--- src/rtl/ipsxe_floating_point_rne_pkg.sv ---
// Shared definitions for the RNE APM arbiter slice.
// Holds the operand/result width derivations, the requester id constants
// and the width of the in-flight counter.
package ipsxe_floating_point_rne_pkg;

  localparam logic REQ0 = 1'b0;
  localparam logic REQ1 = 1'b1;

  // Operand width seen by the APM: mantissa + hidden bit + extra rounding
  // bits + low bits, minus the 17 bits the APM port does not carry.
  function automatic int calc_in_w(input int man_width, input int rne, input int rne1);
    return man_width + 1 + rne + rne1 - 17;
  endfunction

  // Result width: the upper field of the operand, above the rounding point.
  function automatic int calc_out_w(input int man_width, input int rne);
    return man_width + 1 + rne - 17;
  endfunction

  // The counter must hold values up to APM_LAT+2.
  function automatic int calc_cnt_w(input int apm_lat);
    return $clog2(apm_lat + 3);
  endfunction

endpackage

--- src/rtl/ipsxe_floating_point_rr_arb2_v1_0.sv ---
// Two-way round-robin grant.
// Ports:
//   clk, rst          clock and synchronous active-high reset
//   valid0, valid1    request valids
//   grant0, grant1    combinational one-hot (or zero) grants
// When both requesters are valid the one that was not granted last wins.
// Grants are suppressed during reset.
module ipsxe_floating_point_rr_arb2_v1_0
  import ipsxe_floating_point_rne_pkg::*;
(
  input  logic clk,
  input  logic rst,
  input  logic valid0,
  input  logic valid1,
  output logic grant0,
  output logic grant1
);

  logic last_grant;

  always_comb begin
    grant0 = 1'b0;
    grant1 = 1'b0;
    if (!rst) begin
      if (valid0 && valid1) begin
        grant0 = (last_grant == REQ1);
        grant1 = (last_grant == REQ0);
      end else begin
        grant0 = valid0;
        grant1 = valid1;
      end
    end
  end

  // Reset to REQ1 so that requester 0 wins the first contention.
  always_ff @(posedge clk) begin
    if (rst) begin
      last_grant <= REQ1;
    end else if (grant0) begin
      last_grant <= REQ0;
    end else if (grant1) begin
      last_grant <= REQ1;
    end
  end

endmodule

--- src/rtl/ipsxe_floating_point_rne_apm_arbiter_v1_0.sv ---
// Shares one z-rounding APM between two requesters.
// Ports:
//   i_clk, i_rst                   clock, synchronous active-high reset
//   i_reqN_valid/i_reqN_data       requester operands
//   o_reqN_ready                   operand accepted this cycle
//   o_apm_z_rne1                   registered operand to the APM
//   i_apm_p                        APM result, APM_LAT cycles after operand
//   o_res0_valid/o_res1_valid      single-cycle result pulses per requester
//   o_res_data                     registered result shared by both pulses
//   o_inflight, o_busy             outstanding operation count / nonzero
// A tag pipe matched to the APM latency records which requester issued each
// operand, so results are returned in issue order to the right requester.
module ipsxe_floating_point_rne_apm_arbiter_v1_0
  import ipsxe_floating_point_rne_pkg::*;
#(
  parameter int MAN_WIDTH = 52,
  parameter int RNE       = 2,
  parameter int RNE1      = 49,
  parameter int APM_LAT   = 1,
  parameter int IN_W      = calc_in_w(MAN_WIDTH, RNE, RNE1),
  parameter int OUT_W     = calc_out_w(MAN_WIDTH, RNE)
)(
  input  logic             i_clk,
  input  logic             i_rst,
  input  logic             i_req0_valid,
  input  logic [IN_W-1:0]  i_req0_data,
  output logic             o_req0_ready,
  input  logic             i_req1_valid,
  input  logic [IN_W-1:0]  i_req1_data,
  output logic             o_req1_ready,
  output logic [IN_W-1:0]  o_apm_z_rne1,
  input  logic [OUT_W-1:0] i_apm_p,
  output logic             o_res0_valid,
  output logic             o_res1_valid,
  output logic [OUT_W-1:0] o_res_data,
  output logic [2:0]       o_inflight,
  output logic             o_busy
);

  localparam int CNT_W = calc_cnt_w(APM_LAT);

  logic             grant0;
  logic             grant1;
  logic             accept;
  logic             delivered;
  logic [APM_LAT:0] vld_p;
  logic [APM_LAT:0] tag_p;
  logic [CNT_W-1:0] inflight;

  ipsxe_floating_point_rr_arb2_v1_0 u_arb (
    .clk    (i_clk),
    .rst    (i_rst),
    .valid0 (i_req0_valid),
    .valid1 (i_req1_valid),
    .grant0 (grant0),
    .grant1 (grant1)
  );

  assign o_req0_ready = grant0;
  assign o_req1_ready = grant1;
  assign accept       = grant0 | grant1;
  assign delivered    = o_res0_valid | o_res1_valid;

  // ---- Stage p0: operand register feeding the APM ----
  always_ff @(posedge i_clk) begin
    if (i_rst) begin
      o_apm_z_rne1 <= '0;
    end else if (grant1) begin
      o_apm_z_rne1 <= i_req1_data;
    end else if (grant0) begin
      o_apm_z_rne1 <= i_req0_data;
    end
  end

  // ---- Tag pipe: one entry per APM stage plus the operand register ----
  always_ff @(posedge i_clk) begin
    if (i_rst) begin
      vld_p <= '0;
      tag_p <= '0;
    end else begin
      vld_p[0] <= accept;
      tag_p[0] <= grant1 ? REQ1 : REQ0;
      for (int i = 1; i <= APM_LAT; i++) begin
        vld_p[i] <= vld_p[i-1];
        tag_p[i] <= tag_p[i-1];
      end
    end
  end

  // ---- Result stage: capture APM output and route by tag ----
  always_ff @(posedge i_clk) begin
    if (i_rst) begin
      o_res0_valid <= 1'b0;
      o_res1_valid <= 1'b0;
      o_res_data   <= '0;
    end else begin
      o_res0_valid <= vld_p[APM_LAT] && (tag_p[APM_LAT] == REQ0);
      o_res1_valid <= vld_p[APM_LAT] && (tag_p[APM_LAT] == REQ1);
      if (vld_p[APM_LAT]) begin
        o_res_data <= i_apm_p;
      end
    end
  end

  // An operation counts as in flight until its result pulse has been seen.
  always_ff @(posedge i_clk) begin
    if (i_rst) begin
      inflight <= '0;
    end else if (accept && !delivered) begin
      inflight <= inflight + CNT_W'(1);
    end else if (!accept && delivered) begin
      inflight <= inflight - CNT_W'(1);
    end
  end

  assign o_inflight = 3'(inflight);
  assign o_busy     = (inflight != '0);

endmodule
--- config.mk ---
export PLATFORM = asap7
export DESIGN_NAME = ipsxe_floating_point_rne_apm_arbiter_v1_0
export DESIGN_NICKNAME = d
export VERILOG_FILES = /design/src/rtl/ipsxe_floating_point_rne_pkg.sv /design/src/rtl/ipsxe_floating_point_rr_arb2_v1_0.sv /design/src/rtl/ipsxe_floating_point_rne_apm_arbiter_v1_0.sv
export SDC_FILE = /design/constraint.sdc
export NUM_CORES = 1
export LEC_CHECK = 0
export ABC_AREA = 1
export BUFFER_PORTS_ARGS = -buffer_cell BUFx2_ASAP7_75t_R
export CAP_MARGIN = 20
export CORE_MARGIN = 0.5
export CORE_UTILIZATION = 53
export CORNER = BC
export DETAILED_ROUTE_END_ITERATION = 10
export GPL_ROUTABILITY_DRIVEN = 0
export MAX_ROUTING_LAYER = M5
export PLACE_DENSITY = 0.95
export SKIP_CTS_REPAIR_TIMING = 1
export SYNTH_ARGS = -nofsm -noshare
export SYNTH_HDL_FRONTEND = slang
export SYNTH_HIERARCHICAL = 1
export SYNTH_MINIMUM_KEEP_SIZE = 0
export SYNTH_SLANG_ARGS = --single-unit
--- constraint.sdc ---
# times in ps, capacitances in fF
create_clock -name i_clk -period 481 [get_ports i_clk]
set_clock_uncertainty 20 [all_clocks]
set_input_delay 48.1 -clock i_clk [delete_from_list [all_inputs] [get_ports i_clk]]
set_output_delay 48.1 -clock i_clk [all_outputs]
set_load 3 [all_outputs]
==> results of run 1 <==
[power breakdown]
part           switching [mW]  internal, mW  total, mW
Sequential            0.00897         0.458      0.467
Combinational           0.135         0.142      0.277
Clock                   0.182         0.314      0.496
Total                   0.325         0.914       1.24
[worst max path at each step]
stage | from | endpoint | slack [ps] | cells past startpoint
finish | u_arb/last_grant | o_req1_ready | 125 | 4
detailed placement | i_rst | inflight[0] | 145 | 9
global placement | i_rst | inflight[0] | 141 | 9
floorplan | i_req0_valid | o_apm_z_rne1[0] | 276 | 9
global route | u_arb/last_grant | o_req1_ready | 118 | 4
CTS | u_arb/last_grant | o_req1_ready | 143 | 4
[metrics by stage]
stage / utilization / instances
finish: 0.7690 / 1415
global placement: 0.6735 / 1230
global route: 0.7690 / 1415
detailed placement: 0.6735 / 1230
CTS: 0.7063 / 1262
floorplan: - / 833
[metal layers]
| metal | up-vias | part of all wire |
|---|---|---|
| M7 | - | 0 |
| M6 | 0 | 0 |
| M5 | 0 | 0.073 |
| M4 | 211 | 0.13 |
| M3 | 709 | 0.49 |
| M2 | 4355 | 0.31 |
| M1 | 3502 | - |
[worst max-delay path, stage by stage (launching register included)]
cell and delay (ps):
DFFHQNx1_ASAP7_75t_R 49, NOR2x1_ASAP7_75t_R 19, NOR2x2_ASAP7_75t_R 34, BUFx3_ASAP7_75t_R 40, BUFx2_ASAP7_75t_R 36
[cell usage after synthesis]
master / n
INVx1_ASAP7_75t_R: 180
DFFHQNx1_ASAP7_75t_R: 134
OA21x2_ASAP7_75t_R: 116
AND2x2_ASAP7_75t_R: 88
AO21x1_ASAP7_75t_R: 87
NAND2x1_ASAP7_75t_R: 54
AOI21x1_ASAP7_75t_R: 48
AND3x1_ASAP7_75t_R: 42
BUFx2_ASAP7_75t_R: 32
NOR2x1_ASAP7_75t_R: 12
BUFx6f_ASAP7_75t_R: 9
BUFx12f_ASAP7_75t_R: 6
BUFx3_ASAP7_75t_R: 6
BUFx4f_ASAP7_75t_R: 4
INVx2_ASAP7_75t_R: 4
NOR2x2_ASAP7_75t_R: 3
OAI21x1_ASAP7_75t_R: 2
XOR2x2_ASAP7_75t_R: 2
INVx3_ASAP7_75t_R: 1
NAND2x2_ASAP7_75t_R: 1
TIELOx1_ASAP7_75t_R: 1
XNOR2x1_ASAP7_75t_R: 1
[state kept, by name, indices dropped and copies added, names as in the netlist]
register          cells
vld_p                 2
inflight              2
o_res_data           38
o_res1_valid          1
o_apm_z_rne1         87
u_arb/last_grant      1
o_res0_valid          1
tag_p                 2
[cells by family after synthesis]
group                  share of synthesized area
AND/OR/NAND/NOR                           0.1827
AO/OA/AOI/OAI                             0.2606
other                                  0.0004509
buffers and inverters                     0.1483
flip-flops                                0.4028
XOR/XNOR                                0.005110
[area by class of cell]
class                      instances  area, um^2  area share
multi-input combinational        456       43.57      0.3184
sequential                       134       39.07      0.2856
tap                               98       2.858     0.02089
timing repair buffer             509       37.24      0.2722
clock inverter                     7      0.5978    0.004370
tie                                1     0.04374   0.0003197
clock buffer                      25       5.249     0.03837
inverter                         185       8.179     0.05979
[cell usage in the layout (no fill, tap or decap), types with 5 or more instances in the layout]
cell,instances
BUFx2_ASAP7_75t_R,501
INVx1_ASAP7_75t_R,180
DFFHQNx1_ASAP7_75t_R,134
OA21x2_ASAP7_75t_R,116
AND2x2_ASAP7_75t_R,88
AO21x1_ASAP7_75t_R,87
NAND2x1_ASAP7_75t_R,54
AOI21x1_ASAP7_75t_R,48
AND3x1_ASAP7_75t_R,42
BUFx10_ASAP7_75t_R,16
NOR2x1_ASAP7_75t_R,11
BUFx3_ASAP7_75t_R,9
INVx3_ASAP7_75t_R,5
==> summary by stage, run 1 <==
STA
The tightest hold path in the finished design has a slack of 2.357 ps. The number of max-slew violations in the final report came to 0. For the pin with the worst max-slew slack, the measured transition is 193.4 ps. The maximum clock frequency is 2.806 GHz. The post-route clock period utilization is 0.7408. In this run the tightest slew margin relative to its limit is 0.3958. The total of endpoints with negative setup slack in the final report is 0. Setup repair after global routing left no endpoint under its margin. The worst path meets setup with 124.7 ps of slack. Summed over all failing endpoints, the final setup total negative slack is 0 ps. The count of endpoints failing hold in the final timing report is 0. The shortest period the worst path allows is 356.3 ps.

Final layout
The post-route cell area is 136.8 um^2. The number of inserted diodes is 0. Fill cells in the final layout number 724. In the final layout, the share of cells above drive strength 1 is 0.5748. The number of nets in the layout is 1520. The area growth from synthesis to layout is 41.01%.

Die
The initial utilization of the core area, before any placement, comes to 0.5454. The I/O pin count is 349. The floorplan step defined a die boundary enclosing 211.1 um^2.

The region available for standard cell placement spans 177.9 um^2. In this run the vertical extent of the chip is 14.53 um. The total number of placement rows is 49.

In this run the horizontal extent of the chip is 14.53 um.

Yosys
In this run, distinct cell masters in the synthesized netlist total 22. Dividing the synthesized area by the synthesized cell count gives 0.1165 um^2. The netlist area before placement is 97.02 um^2. Synthesis produced a netlist whose cell count is 833. By area the synthesized netlist is led by DFFHQNx1_ASAP7_75t_R (40%), OA21x2_ASAP7_75t_R (12%), INVx1_ASAP7_75t_R (8.1%). The number of warnings reported in the yosys synthesis log is 33. For this run, the register share of the synthesized area comes to 0.4028. The share of synthesized area in the top cell type comes to 0.4028. The top cell type by total area after synthesis is DFFHQNx1_ASAP7_75t_R. The synthesized net count is 1049.

In this run, synthesis produced a sequential element count of 134.

Place
Summing all placed instances gives a cell area of 119.8 um^2. The estimated wirelength of the detail-placed design is 1653 um. In this run the tool buffered the top-level ports with 347 buffer cells. The minimum setup slack after placement is 145.1 ps.

Global routing
The global routing stage identified its most utilized layer as M2. The total overflow left after global routing is 0. The pin count of the biggest net entering global routing is 68. In the global route stage, M4 resource usage came out at 0.05998. The global-route wire length before repair is 3492 um. In the global route stage, M2 resource usage came out at 0.2717. The number of global-route vias before repair was 7756. The global routing usage on M3 is 0.2354.

The total routing resource utilization after global routing is 0.1651.

Clock tree
In this run the deepest clock path goes through 2 buffers. The CTS tree is built. The clock net sink count is 134.

Clock tree synthesis inserted a total of 17 buffers. For the worst-skew pair, the clock arrives at the later sink with an insertion delay of 60 ps. The cell sitting at the root of the clock tree is a BUFx4_ASAP7_75t_R. The clock slew at the register clock pins of the worst setup and hold paths is 13 ps. The count of H-tree levels built during CTS is 4.

Critical path
Along the worst path, the maximum fanout reaches 67. The worst register-to-register path begins at u_arb/last_grant. The required time of the worst setup path is 413 ps. The end of the worst register-to-register path is o_apm_z_rne1[49].

The setup check on the worst reg-to-reg path leaves a slack of 171 ps. The critical path startpoint category is a flop. STA classifies the critical path endpoint as a primary output. STA puts the critical path data arrival time at 288 ps. The number of cells on the worst reg-to-reg path is 8. The type of the worst setup path is reg2out.

Drt
The wire length the detailed router placed on M2 is 789 um. The detailed-route wire length per cell is 1.799 um. After detailed routing, the number of remaining DRC violations is 0. The detailed-route via count is 8777. After detailed routing, the number of vias per cell comes to 6.203.

The number of routed nets with antenna violations is 0. The starting DRC count in detailed routing is 186. The wire length on M4 is 334 um. The overall routed net length is 2546 um. The detailed-routed wire length on M3 is 1235 um.

For this run, the detailed router's first-pass iteration total came to 4.

Hold path
In this run the worst hold path is classified as in2reg. Counting instances, the worst hold path has a depth of 5. The worst hold path terminates at o_apm_z_rne1[18]. The start point of the worst hold path is i_req1_data[18].

Pwr
The analysis attributes to cell leakage a power of 89.52 nW. The areal power density over the cells is 9057 nW/um^2. The overall power consumption is 1.239 mW. VDD sags by at most 0.003525 V.

Flow run
The tool flagged a number of max-cap violations equal to 0.

Outcome
The flow ran to the end, and the final reports show no timing, DRC or antenna violations.
No activity file was read; power rests on OpenSTA's default activity.
==> run 2, diff against run 1 <==
Settings changed: ABC_AREA 1 to 0, CORE_UTILIZATION 53 to 44, PLACE_DENSITY 0.95 to 0.88.
Clock period 481 ps to 320 ps, I/O delays scaled along.
==> run 2 against run 1 <==
  * The flow now finishes with violations (hold timing)
  * Die area up 16%
  * Clock-buffer cell count down 4
  * Clock power up 49%
  * Register-to-register slack worse by 110 ps
  * Largest cell class is now buffers
==> summary by stage, run 2 <==
STA
The post-route worst hold slack was -29.33 ps (was 2.357 ps). The total of endpoints with negative setup slack in the final report is 0 (unchanged). Setup repair after global routing missed its margin: no (unchanged). The count of endpoints failing hold in the final timing report is 45 (was 0). The actual slew at the worst max-slew pin came to 182.7 ps (was 193.4 ps). The remaining max-slew budget at the tightest pin was 0.4291 (was 0.3958). The shortest period the worst path allows is 278.1 ps. The number of max-slew violations in the final report was 0 (unchanged). The final-layout setup total negative slack came to 0 ps (unchanged). For this run, the top clock speed supported by timing is 3.595 GHz.

The post-route clock period utilization is 0.8692.

Critical path
The data arrival time at the worst-slack endpoint is 226 ps (was 288 ps). The buffering stage count on the worst path with inverters included is 3 (was 2). The critical-path cell with the highest stage delay is DFFHQNx1_ASAP7_75t_R (unchanged). The kind of cell adding the most delay to the critical path is buffers and inverters (unchanged). The largest stage delay on the critical path came to 43 ps (was 49 ps). The required time of the worst setup path is 268 ps (was 413 ps). Cell Chain, Critical Path: INVx2, NAND2x1, AND3x2, BUFx6f, BUFx2 (was NOR2x1, NOR2x2, BUFx3, BUFx2). The top fanout value on the critical path is 93 (was 67). The kind of end point of the critical path is a primary output (unchanged). The type of the worst setup path was reg2out (unchanged). The critical path startpoint category is a flop (unchanged).

Yosys
The flip-flop and latch count after synthesis is 134 (unchanged). The top cell type by total area after synthesis is DFFHQNx1_ASAP7_75t_R (unchanged). The synthesized net count is 1001 (was 1049). The most frequent cell after synthesis is INVx1_ASAP7_75t_R (unchanged).

The average cell area after synthesis is 0.1207 um^2 (was 0.1165 um^2). The netlist area before placement is 94.71 um^2 (was 97.02 um^2). The number of warnings reported in the yosys synthesis log was 33 (unchanged). Top cells by count, synth: INVx1_ASAP7_75t_R (135), DFFHQNx1_ASAP7_75t_R (134), OA211x2_ASAP7_75t_R (129), AND2x2_ASAP7_75t_R (90), NOR2x1_ASAP7_75t_R (90) (was INVx1_ASAP7_75t_R (180), DFFHQNx1_ASAP7_75t_R (134), OA21x2_ASAP7_75t_R (116), AND2x2_ASAP7_75t_R (88), AO21x1_ASAP7_75t_R (87)). The proportion of synthesized flip-flops having asynchronous set or reset is 0 (unchanged). The number of instances in the synthesized netlist is 785 (was 833). The top-area cell type share of the netlist area is 0.4126 (was 0.4028). The number of distinct library cells after synthesis was 23 (was 22). The most common flop cell mapped by yosys is DFFHQNx1_ASAP7_75t_R (unchanged).

The share of synthesized area occupied by flip-flops and latches is 0.4126 (was 0.4028). Cell types occupying the most area after synthesis: DFFHQNx1_ASAP7_75t_R (41%), OA211x2_ASAP7_75t_R (16%), AND2x2_ASAP7_75t_R (8.3%) (was DFFHQNx1_ASAP7_75t_R (40%), OA21x2_ASAP7_75t_R (12%), INVx1_ASAP7_75t_R (8.1%)).

Final layout
The number of flip-flops in the largest register is 87 (unchanged). The most common library cell in the layout ignoring fill and taps is BUFx2_ASAP7_75t_R (unchanged). The top register by number of flip-flops is o_apm_z_rne1 (unchanged). The number of inserted diodes is 0 (unchanged). The area growth from synthesis to layout is 51.31% (was 41.01%). Largest registers: o_apm_z_rne1: 87 flops, o_res_data: 38 flops (unchanged). Highest-count cells in the layout ignoring fill and taps: BUFx2_ASAP7_75t_R (594), DFFHQNx1_ASAP7_75t_R (134), INVx1_ASAP7_75t_R (133) (was BUFx2_ASAP7_75t_R (501), INVx1_ASAP7_75t_R (180), DFFHQNx1_ASAP7_75t_R (134)).

The fraction of layout cells with a size suffix above 1 was 0.6635 (was 0.5748). The number of nets in the layout is 1567 (was 1520). The post-route cell area is 143.3 um^2 (was 136.8 um^2).

Pwr
The internal portion of total power is 1.387 mW (was 0.9135 mW). The logic gate share of total power is 0.239 (was 0.223). The leakage dissipation is 97.43 nW (was 89.52 nW). The power share of the clock group is 0.385 (was 0.400). The net switching component of the power is 0.5348 mW (was 0.3255 mW). The overall power consumption is 1.922 mW (was 1.239 mW). The worst vdd rail ir drop came to 0.005384 V (was 0.003525 V). The register share of total power is 0.377 (about the same). The areal power density over the cells is 13410 nW/um^2 (was 9057 nW/um^2). The switching part of the total was 0.2782 (was 0.2627).

Clock tree
The deepest clock path buffer count was 2 (unchanged). The CTS tree is built (unchanged). The count of H-tree levels built during CTS is 4 (unchanged). The clock tree root driver cell is BUFx4_ASAP7_75t_R (unchanged). The clock net sink count is 134 (unchanged). The number of buffers created by CTS is 17 (unchanged). The latest clock arrival within the worst-skew pair was 61 ps (was 60 ps). The clock slew at the register clock pins of the worst setup and hold paths came to 12 ps (was 13 ps).

Die
The total number of placement rows is 54 (was 49). The die width is 15.67 um (was 14.53 um). The total die area is 245.6 um^2 (was 211.1 um^2). The floorplan core area is 212.6 um^2 (was 177.9 um^2). The I/O pin count is 349 (unchanged).

The die height came to 15.67 um (was 14.53 um). The starting density of the core was 0.4455 (was 0.5454).

Place
The placement-stage cell area is 118.8 um^2 (was 119.8 um^2). The estimated wirelength of the detail-placed design was 1685 um (was 1653 um). The count of buffers from port buffering is 347 (unchanged).

Global routing
The total congestion overflow came to 0 (unchanged). The global-route wire length before repair came to 3591 um (was 3492 um). The number of global-route vias before repair is 7709 (was 7756). The total routing resource utilization after global routing is 0.1451 (was 0.1651). The pin count of the biggest net entering global routing is 94 (was 68).

Drt
The overall routed net length came to 2780 um (was 2546 um). The first-pass detailed-route iteration total is 5 (was 4). The detailed-route wire length per cell is 1.889 um (was 1.799 um). The starting DRC count in detailed routing came to 196 (was 186). The number of routed nets with antenna violations came to 0 (unchanged). The via count normalized by instance count was 6.325 (was 6.203).

The final routed DRC violation total is 0 (unchanged). The detailed-route via count is 9310 (was 8777).

Hold path
The worst hold-check path type is in2reg (unchanged).

Flow run
The count of max-cap constraint violations is 0 (unchanged).

Outcome
Run status: complete, but fails checks (was completed). The checks that failed: hold timing.
==> run 2: cell count changes after synthesis, moves of 6 or more <==
| cell | before | now |
|---|---|---|
| OA211x2_ASAP7_75t_R | 0 | 129 |
| OA21x2_ASAP7_75t_R | 116 | 0 |
| OR3x1_ASAP7_75t_R | 0 | 89 |
| AO21x1_ASAP7_75t_R | 87 | 1 |
| NOR2x1_ASAP7_75t_R | 12 | 90 |
| NAND2x1_ASAP7_75t_R | 54 | 4 |
| AOI21x1_ASAP7_75t_R | 48 | 1 |
| INVx1_ASAP7_75t_R | 180 | 135 |
| AND3x1_ASAP7_75t_R | 42 | 1 |
| OR2x2_ASAP7_75t_R | 0 | 39 |
| BUFx2_ASAP7_75t_R | 32 | 48 |
| BUFx3_ASAP7_75t_R | 6 | 0 |
==> run 2: metrics by stage <==
stage | instances | setup slack (ps) | utilization | hold slack [ps]
2_1_floorplan | 785 | 104.7 | - | 12.69
3_3_place_gp | 1193 | 59.11 | 0.5586 | 14.03
3_5_place_dp | 1193 | 56.25 | 0.5586 | 13.64
4_1_cts | 1225 | 36.97 | 0.5894 | -37.40
5_1_grt | 1472 | 35.82 | 0.6741 | -31.74
6_report | 1472 | 41.86 | 0.6741 | -29.33
==> run 2: area by class of cell <==
cell class | instances | area (um^2)
Clock buffer | 21 | 4.505
Clock inverter | 11 | 2.041
Fill cell | 932 | 69.27
Inverter | 136 | 5.992
Multi-Input combinational cell | 451 | 43.51
Sequential cell | 134 | 39.07
Tap cell | 108 | 3.149
Tie cell | 1 | 0.04374
Timing Repair Buffer | 610 | 44.99
==> run 2: metal layers <==
layer | GRT usage | routed length (um)
M7 | - | 0
M6 | - | 0
M5 | 0.05481 | 200
M4 | 0.03947 | 310
M3 | 0.2081 | 1358
M2 | 0.2479 | 911
==> run 2: worst paths after layout <==
path | cells after the start | startpoint | slack, ps | end
setup / recovery | 5 | u_arb/last_grant | 42 | o_req1_ready
hold / removal | 2 | i_req1_data[67] | -29 | o_apm_z_rne1[67]
setup reg to reg | 7 | u_arb/last_grant | 59 | o_apm_z_rne1[35]
hold reg to reg | 1 | tag_p[0] | 11 | tag_p[1]
==> run 2: power by group through the flow <==
stage	Sequential (mW)	Clock [mW]	Combinational [mW]
after CTS	0.723	0.742	0.375
after global placement	0.742	0	0.370
after floorplan	0.739	0	0.262
after global routing	0.725	0.763	0.475
final	0.724	0.739	0.459
after detailed placement	0.742	0	0.373
==> run 2: cells by family after synthesis <==
kind of cell / Yosys count / synth area share
DFF: 134 / 0.4126
AOI/OAI and AO/OA: 133 / 0.1641
and+or+nand+nor: 318 / 0.2953
buffers and inverters: 199 / 0.1276
other: 1 / 0.0004618
==> run 2: worst reg2reg max path, stage delays in order, from the launching register on <==
cell and delay, ps:
DFFHQNx1_ASAP7_75t_R 42, INVx2_ASAP7_75t_R 10, NAND2x1_ASAP7_75t_R 9, AND3x2_ASAP7_75t_R 17, BUFx6f_ASAP7_75t_R 28, OR3x1_ASAP7_75t_R 87, OA211x2_ASAP7_75t_R 28, BUFx2_ASAP7_75t_R 14
==> run 3, diff against run 2 <==
Settings changed: CAP_MARGIN 20 to unset, CORE_UTILIZATION 44 to 49, PLACE_DENSITY 0.88 to 0.92.
Clock period 320 ps to 275 ps, I/O delays scaled along.
==> run 3 against run 2 <==
  * The flow still finishes with violations (hold timing)
  * Global-route usage grew 1.6 points
  * Combinational power grew 17%
  * Design area grew 0.33%
  * Clock-buffer cell count grew 7
  * Wire length grew 2.6%
  * Worst hold slack lost 6.1 ps
  * Die area shrank 9.6%
  * First-iteration DRC count grew 9.7%
  * Utilization grew 8.1 points
  * Sequential power grew 17%
  * Cell count shrank 0.14%
  * Total power grew 23%
  * Critical path type unchanged
  * Largest cell class unchanged
==> summary by stage, run 3 (synthesis results as in run 2) <==
Clock tree
The clock slew at the register clock pins of the worst setup and hold paths came to 14 ps (was 12 ps). The deepest clock path buffer count is 2 (unchanged). The number of buffers created by CTS is 17 (unchanged). The latest clock arrival within the worst-skew pair came to 64 ps (was 61 ps).

The count of H-tree levels built during CTS is 4 (unchanged). The clock tree root driver cell is BUFx4_ASAP7_75t_R (unchanged). The CTS tree is built (unchanged).

The clock net sink count was 134 (unchanged).

STA
The post-route clock period utilization is 0.9789. The total of endpoints with negative setup slack in the final report is 0 (unchanged). The shortest period the worst path allows is 269.2 ps.

The number of max-slew violations in the final report is 0 (unchanged). The least setup slack across all paths after layout was 5.796 ps (was 41.86 ps). The count of endpoints failing hold in the final timing report is 48 (was 45).

The actual slew at the worst max-slew pin is 113.6 ps (was 182.7 ps). The remaining max-slew budget at the tightest pin is 0.6450 (was 0.4291). The maximum clock frequency is 3.715 GHz. The final-layout setup total negative slack came to 0 ps (unchanged). The post-route worst hold slack is -35.47 ps (was -29.33 ps).

Die
The I/O pin count is 349 (unchanged). The total number of placement rows was 51 (was 54). The floorplan core area came to 190.4 um^2 (was 212.6 um^2). The die height was 14.90 um (was 15.67 um). The die width is 14.90 um (was 15.67 um). The total die area is 222.1 um^2 (was 245.6 um^2). The starting density of the core is 0.4976 (was 0.4455).

Global routing
The total routing resource utilization after global routing came to 0.1611 (was 0.1451). The total congestion overflow is 0 (unchanged). The global-route wire length before repair is 3608 um (was 3591 um). The pin count of the biggest net entering global routing was 72 (was 94). The number of global-route vias before repair is 7776 (was 7709).

Critical path
The data arrival time at the worst-slack endpoint is 222 ps (was 226 ps). The top fanout value on the critical path is 35 (was 93). The critical path startpoint category is a flop (unchanged). The required time of the worst setup path was 228 ps (was 268 ps). The type of the worst setup path is reg2out (unchanged). The kind of end point of the critical path is a primary output (unchanged).

Drt
The number of routed nets with antenna violations is 0 (unchanged). The first-pass detailed-route iteration total is 4 (was 5). The via count normalized by instance count is 6.482 (was 6.325).

The detailed-route wire length per cell came to 1.941 um (was 1.889 um). The final routed DRC violation total is 0 (unchanged). The detailed-route via count was 9528 (was 9310). The starting DRC count in detailed routing was 215 (was 196). The overall routed net length came to 2853 um (was 2780 um).

Final layout
The number of flip-flops in the largest register is 87 (unchanged). The number of nets in the layout is 1571 (was 1567). Highest-count cells in the layout ignoring fill and taps: BUFx2_ASAP7_75t_R (595), DFFHQNx1_ASAP7_75t_R (134), INVx1_ASAP7_75t_R (133) (was BUFx2_ASAP7_75t_R (594), DFFHQNx1_ASAP7_75t_R (134), INVx1_ASAP7_75t_R (133)). The post-route cell area was 143.8 um^2 (was 143.3 um^2).

The fraction of layout cells with a size suffix above 1 came to 0.6645 (was 0.6635). The most common library cell in the layout ignoring fill and taps is BUFx2_ASAP7_75t_R (unchanged). Largest registers: o_apm_z_rne1: 87 flops, o_res_data: 38 flops (unchanged).

The area growth from synthesis to layout is 51.80% (was 51.31%). The top register by number of flip-flops is o_apm_z_rne1 (unchanged). The number of inserted diodes is 0 (unchanged). The core utilization of the finished layout is 0.7553 (was 0.6741). The non-filler instance count after layout is 1470 (was 1472).

Place
The post-placement cell count is 1192 (was 1193). The estimated wirelength of the detail-placed design is 1704 um (was 1685 um). The count of buffers from port buffering is 347 (unchanged). The minimum setup slack after placement is 35.90 ps (was 56.25 ps).

The placement-stage cell area is 119.3 um^2 (was 118.8 um^2).

Outcome
Run status: complete, but fails checks (unchanged). Violated checks: hold timing (unchanged).

Flow run
The count of max-cap constraint violations came to 0 (unchanged).

Pwr
The leakage dissipation came to 98.97 nW (was 97.43 nW). The worst vdd rail ir drop is 0.007125 V (was 0.005384 V). The overall power consumption is 2.358 mW (was 1.922 mW). The areal power density over the cells is 16400 nW/um^2 (was 13410 nW/um^2).

Hold path
The worst hold-check path type is in2reg (unchanged).
[run 3: changes by cell type in the layout (fill, tap and decap cells not counted)]
| cell | change |
|---|---|
| CKINVDCx6p67_ASAP7_75t_R | -1 |
| BUFx24_ASAP7_75t_R | +3 |
| INVx6_ASAP7_75t_R | -2 |
| BUFx3_ASAP7_75t_R | +1 |
| BUFx6f_ASAP7_75t_R | +4 |
| BUFx2_ASAP7_75t_R | +1 |
| INVx5_ASAP7_75t_R | -1 |
| BUFx4f_ASAP7_75t_R | +2 |
| CKINVDCx5p33_ASAP7_75t_R | -3 |
[run 3: cell type report]
| type | instances | area (um^2) |
|---|---|---|
| fillers | 791 | 46.58 |
| repair buffers | 614 | 45.59 |
| multi-input cells | 451 | 43.51 |
| flip-flops and latches | 134 | 39.07 |
| clock buffers | 28 | 6.197 |
| inverters | 136 | 5.992 |
| well taps | 102 | 2.974 |
| clock inverters | 4 | 0.3937 |
| tie cells | 1 | 0.04374 |
[run 3: worst max-delay path, stage by stage, from the launching register on]
cell                  delay (ps)
DFFHQNx1_ASAP7_75t_R          44
INVx2_ASAP7_75t_R              8
NAND2x1_ASAP7_75t_R           12
AND3x2_ASAP7_75t_R            37
BUFx6f_ASAP7_75t_R            25
BUFx2_ASAP7_75t_R             24
[run 3: final timing paths]
check	from	endpoint	slack, ps	cells after the start
max	u_arb/last_grant	o_req1_ready	6	5
min	i_req1_data[11]	o_apm_z_rne1[11]	-35	2
min reg2reg	vld_p[0]	vld_p[1]	11	1
max reg2reg	u_arb/last_grant	o_apm_z_rne1[59]	13	7
[run 3: layer usage]
layer | GRT usage | wire (um)
M3 | 0.2222 | 1430
M5 | 0.07462 | 220
M6 | - | 0
M2 | 0.2644 | 856
M7 | - | 0
M4 | 0.05399 | 345
[run 3: where the power goes]
group / switching (mW) / internal, mW / leakage, nW
registers: 0.0364 / 0.807 / 21.8
logic: 0.228 / 0.311 / 70.9
clock network: 0.328 / 0.647 / 6.29
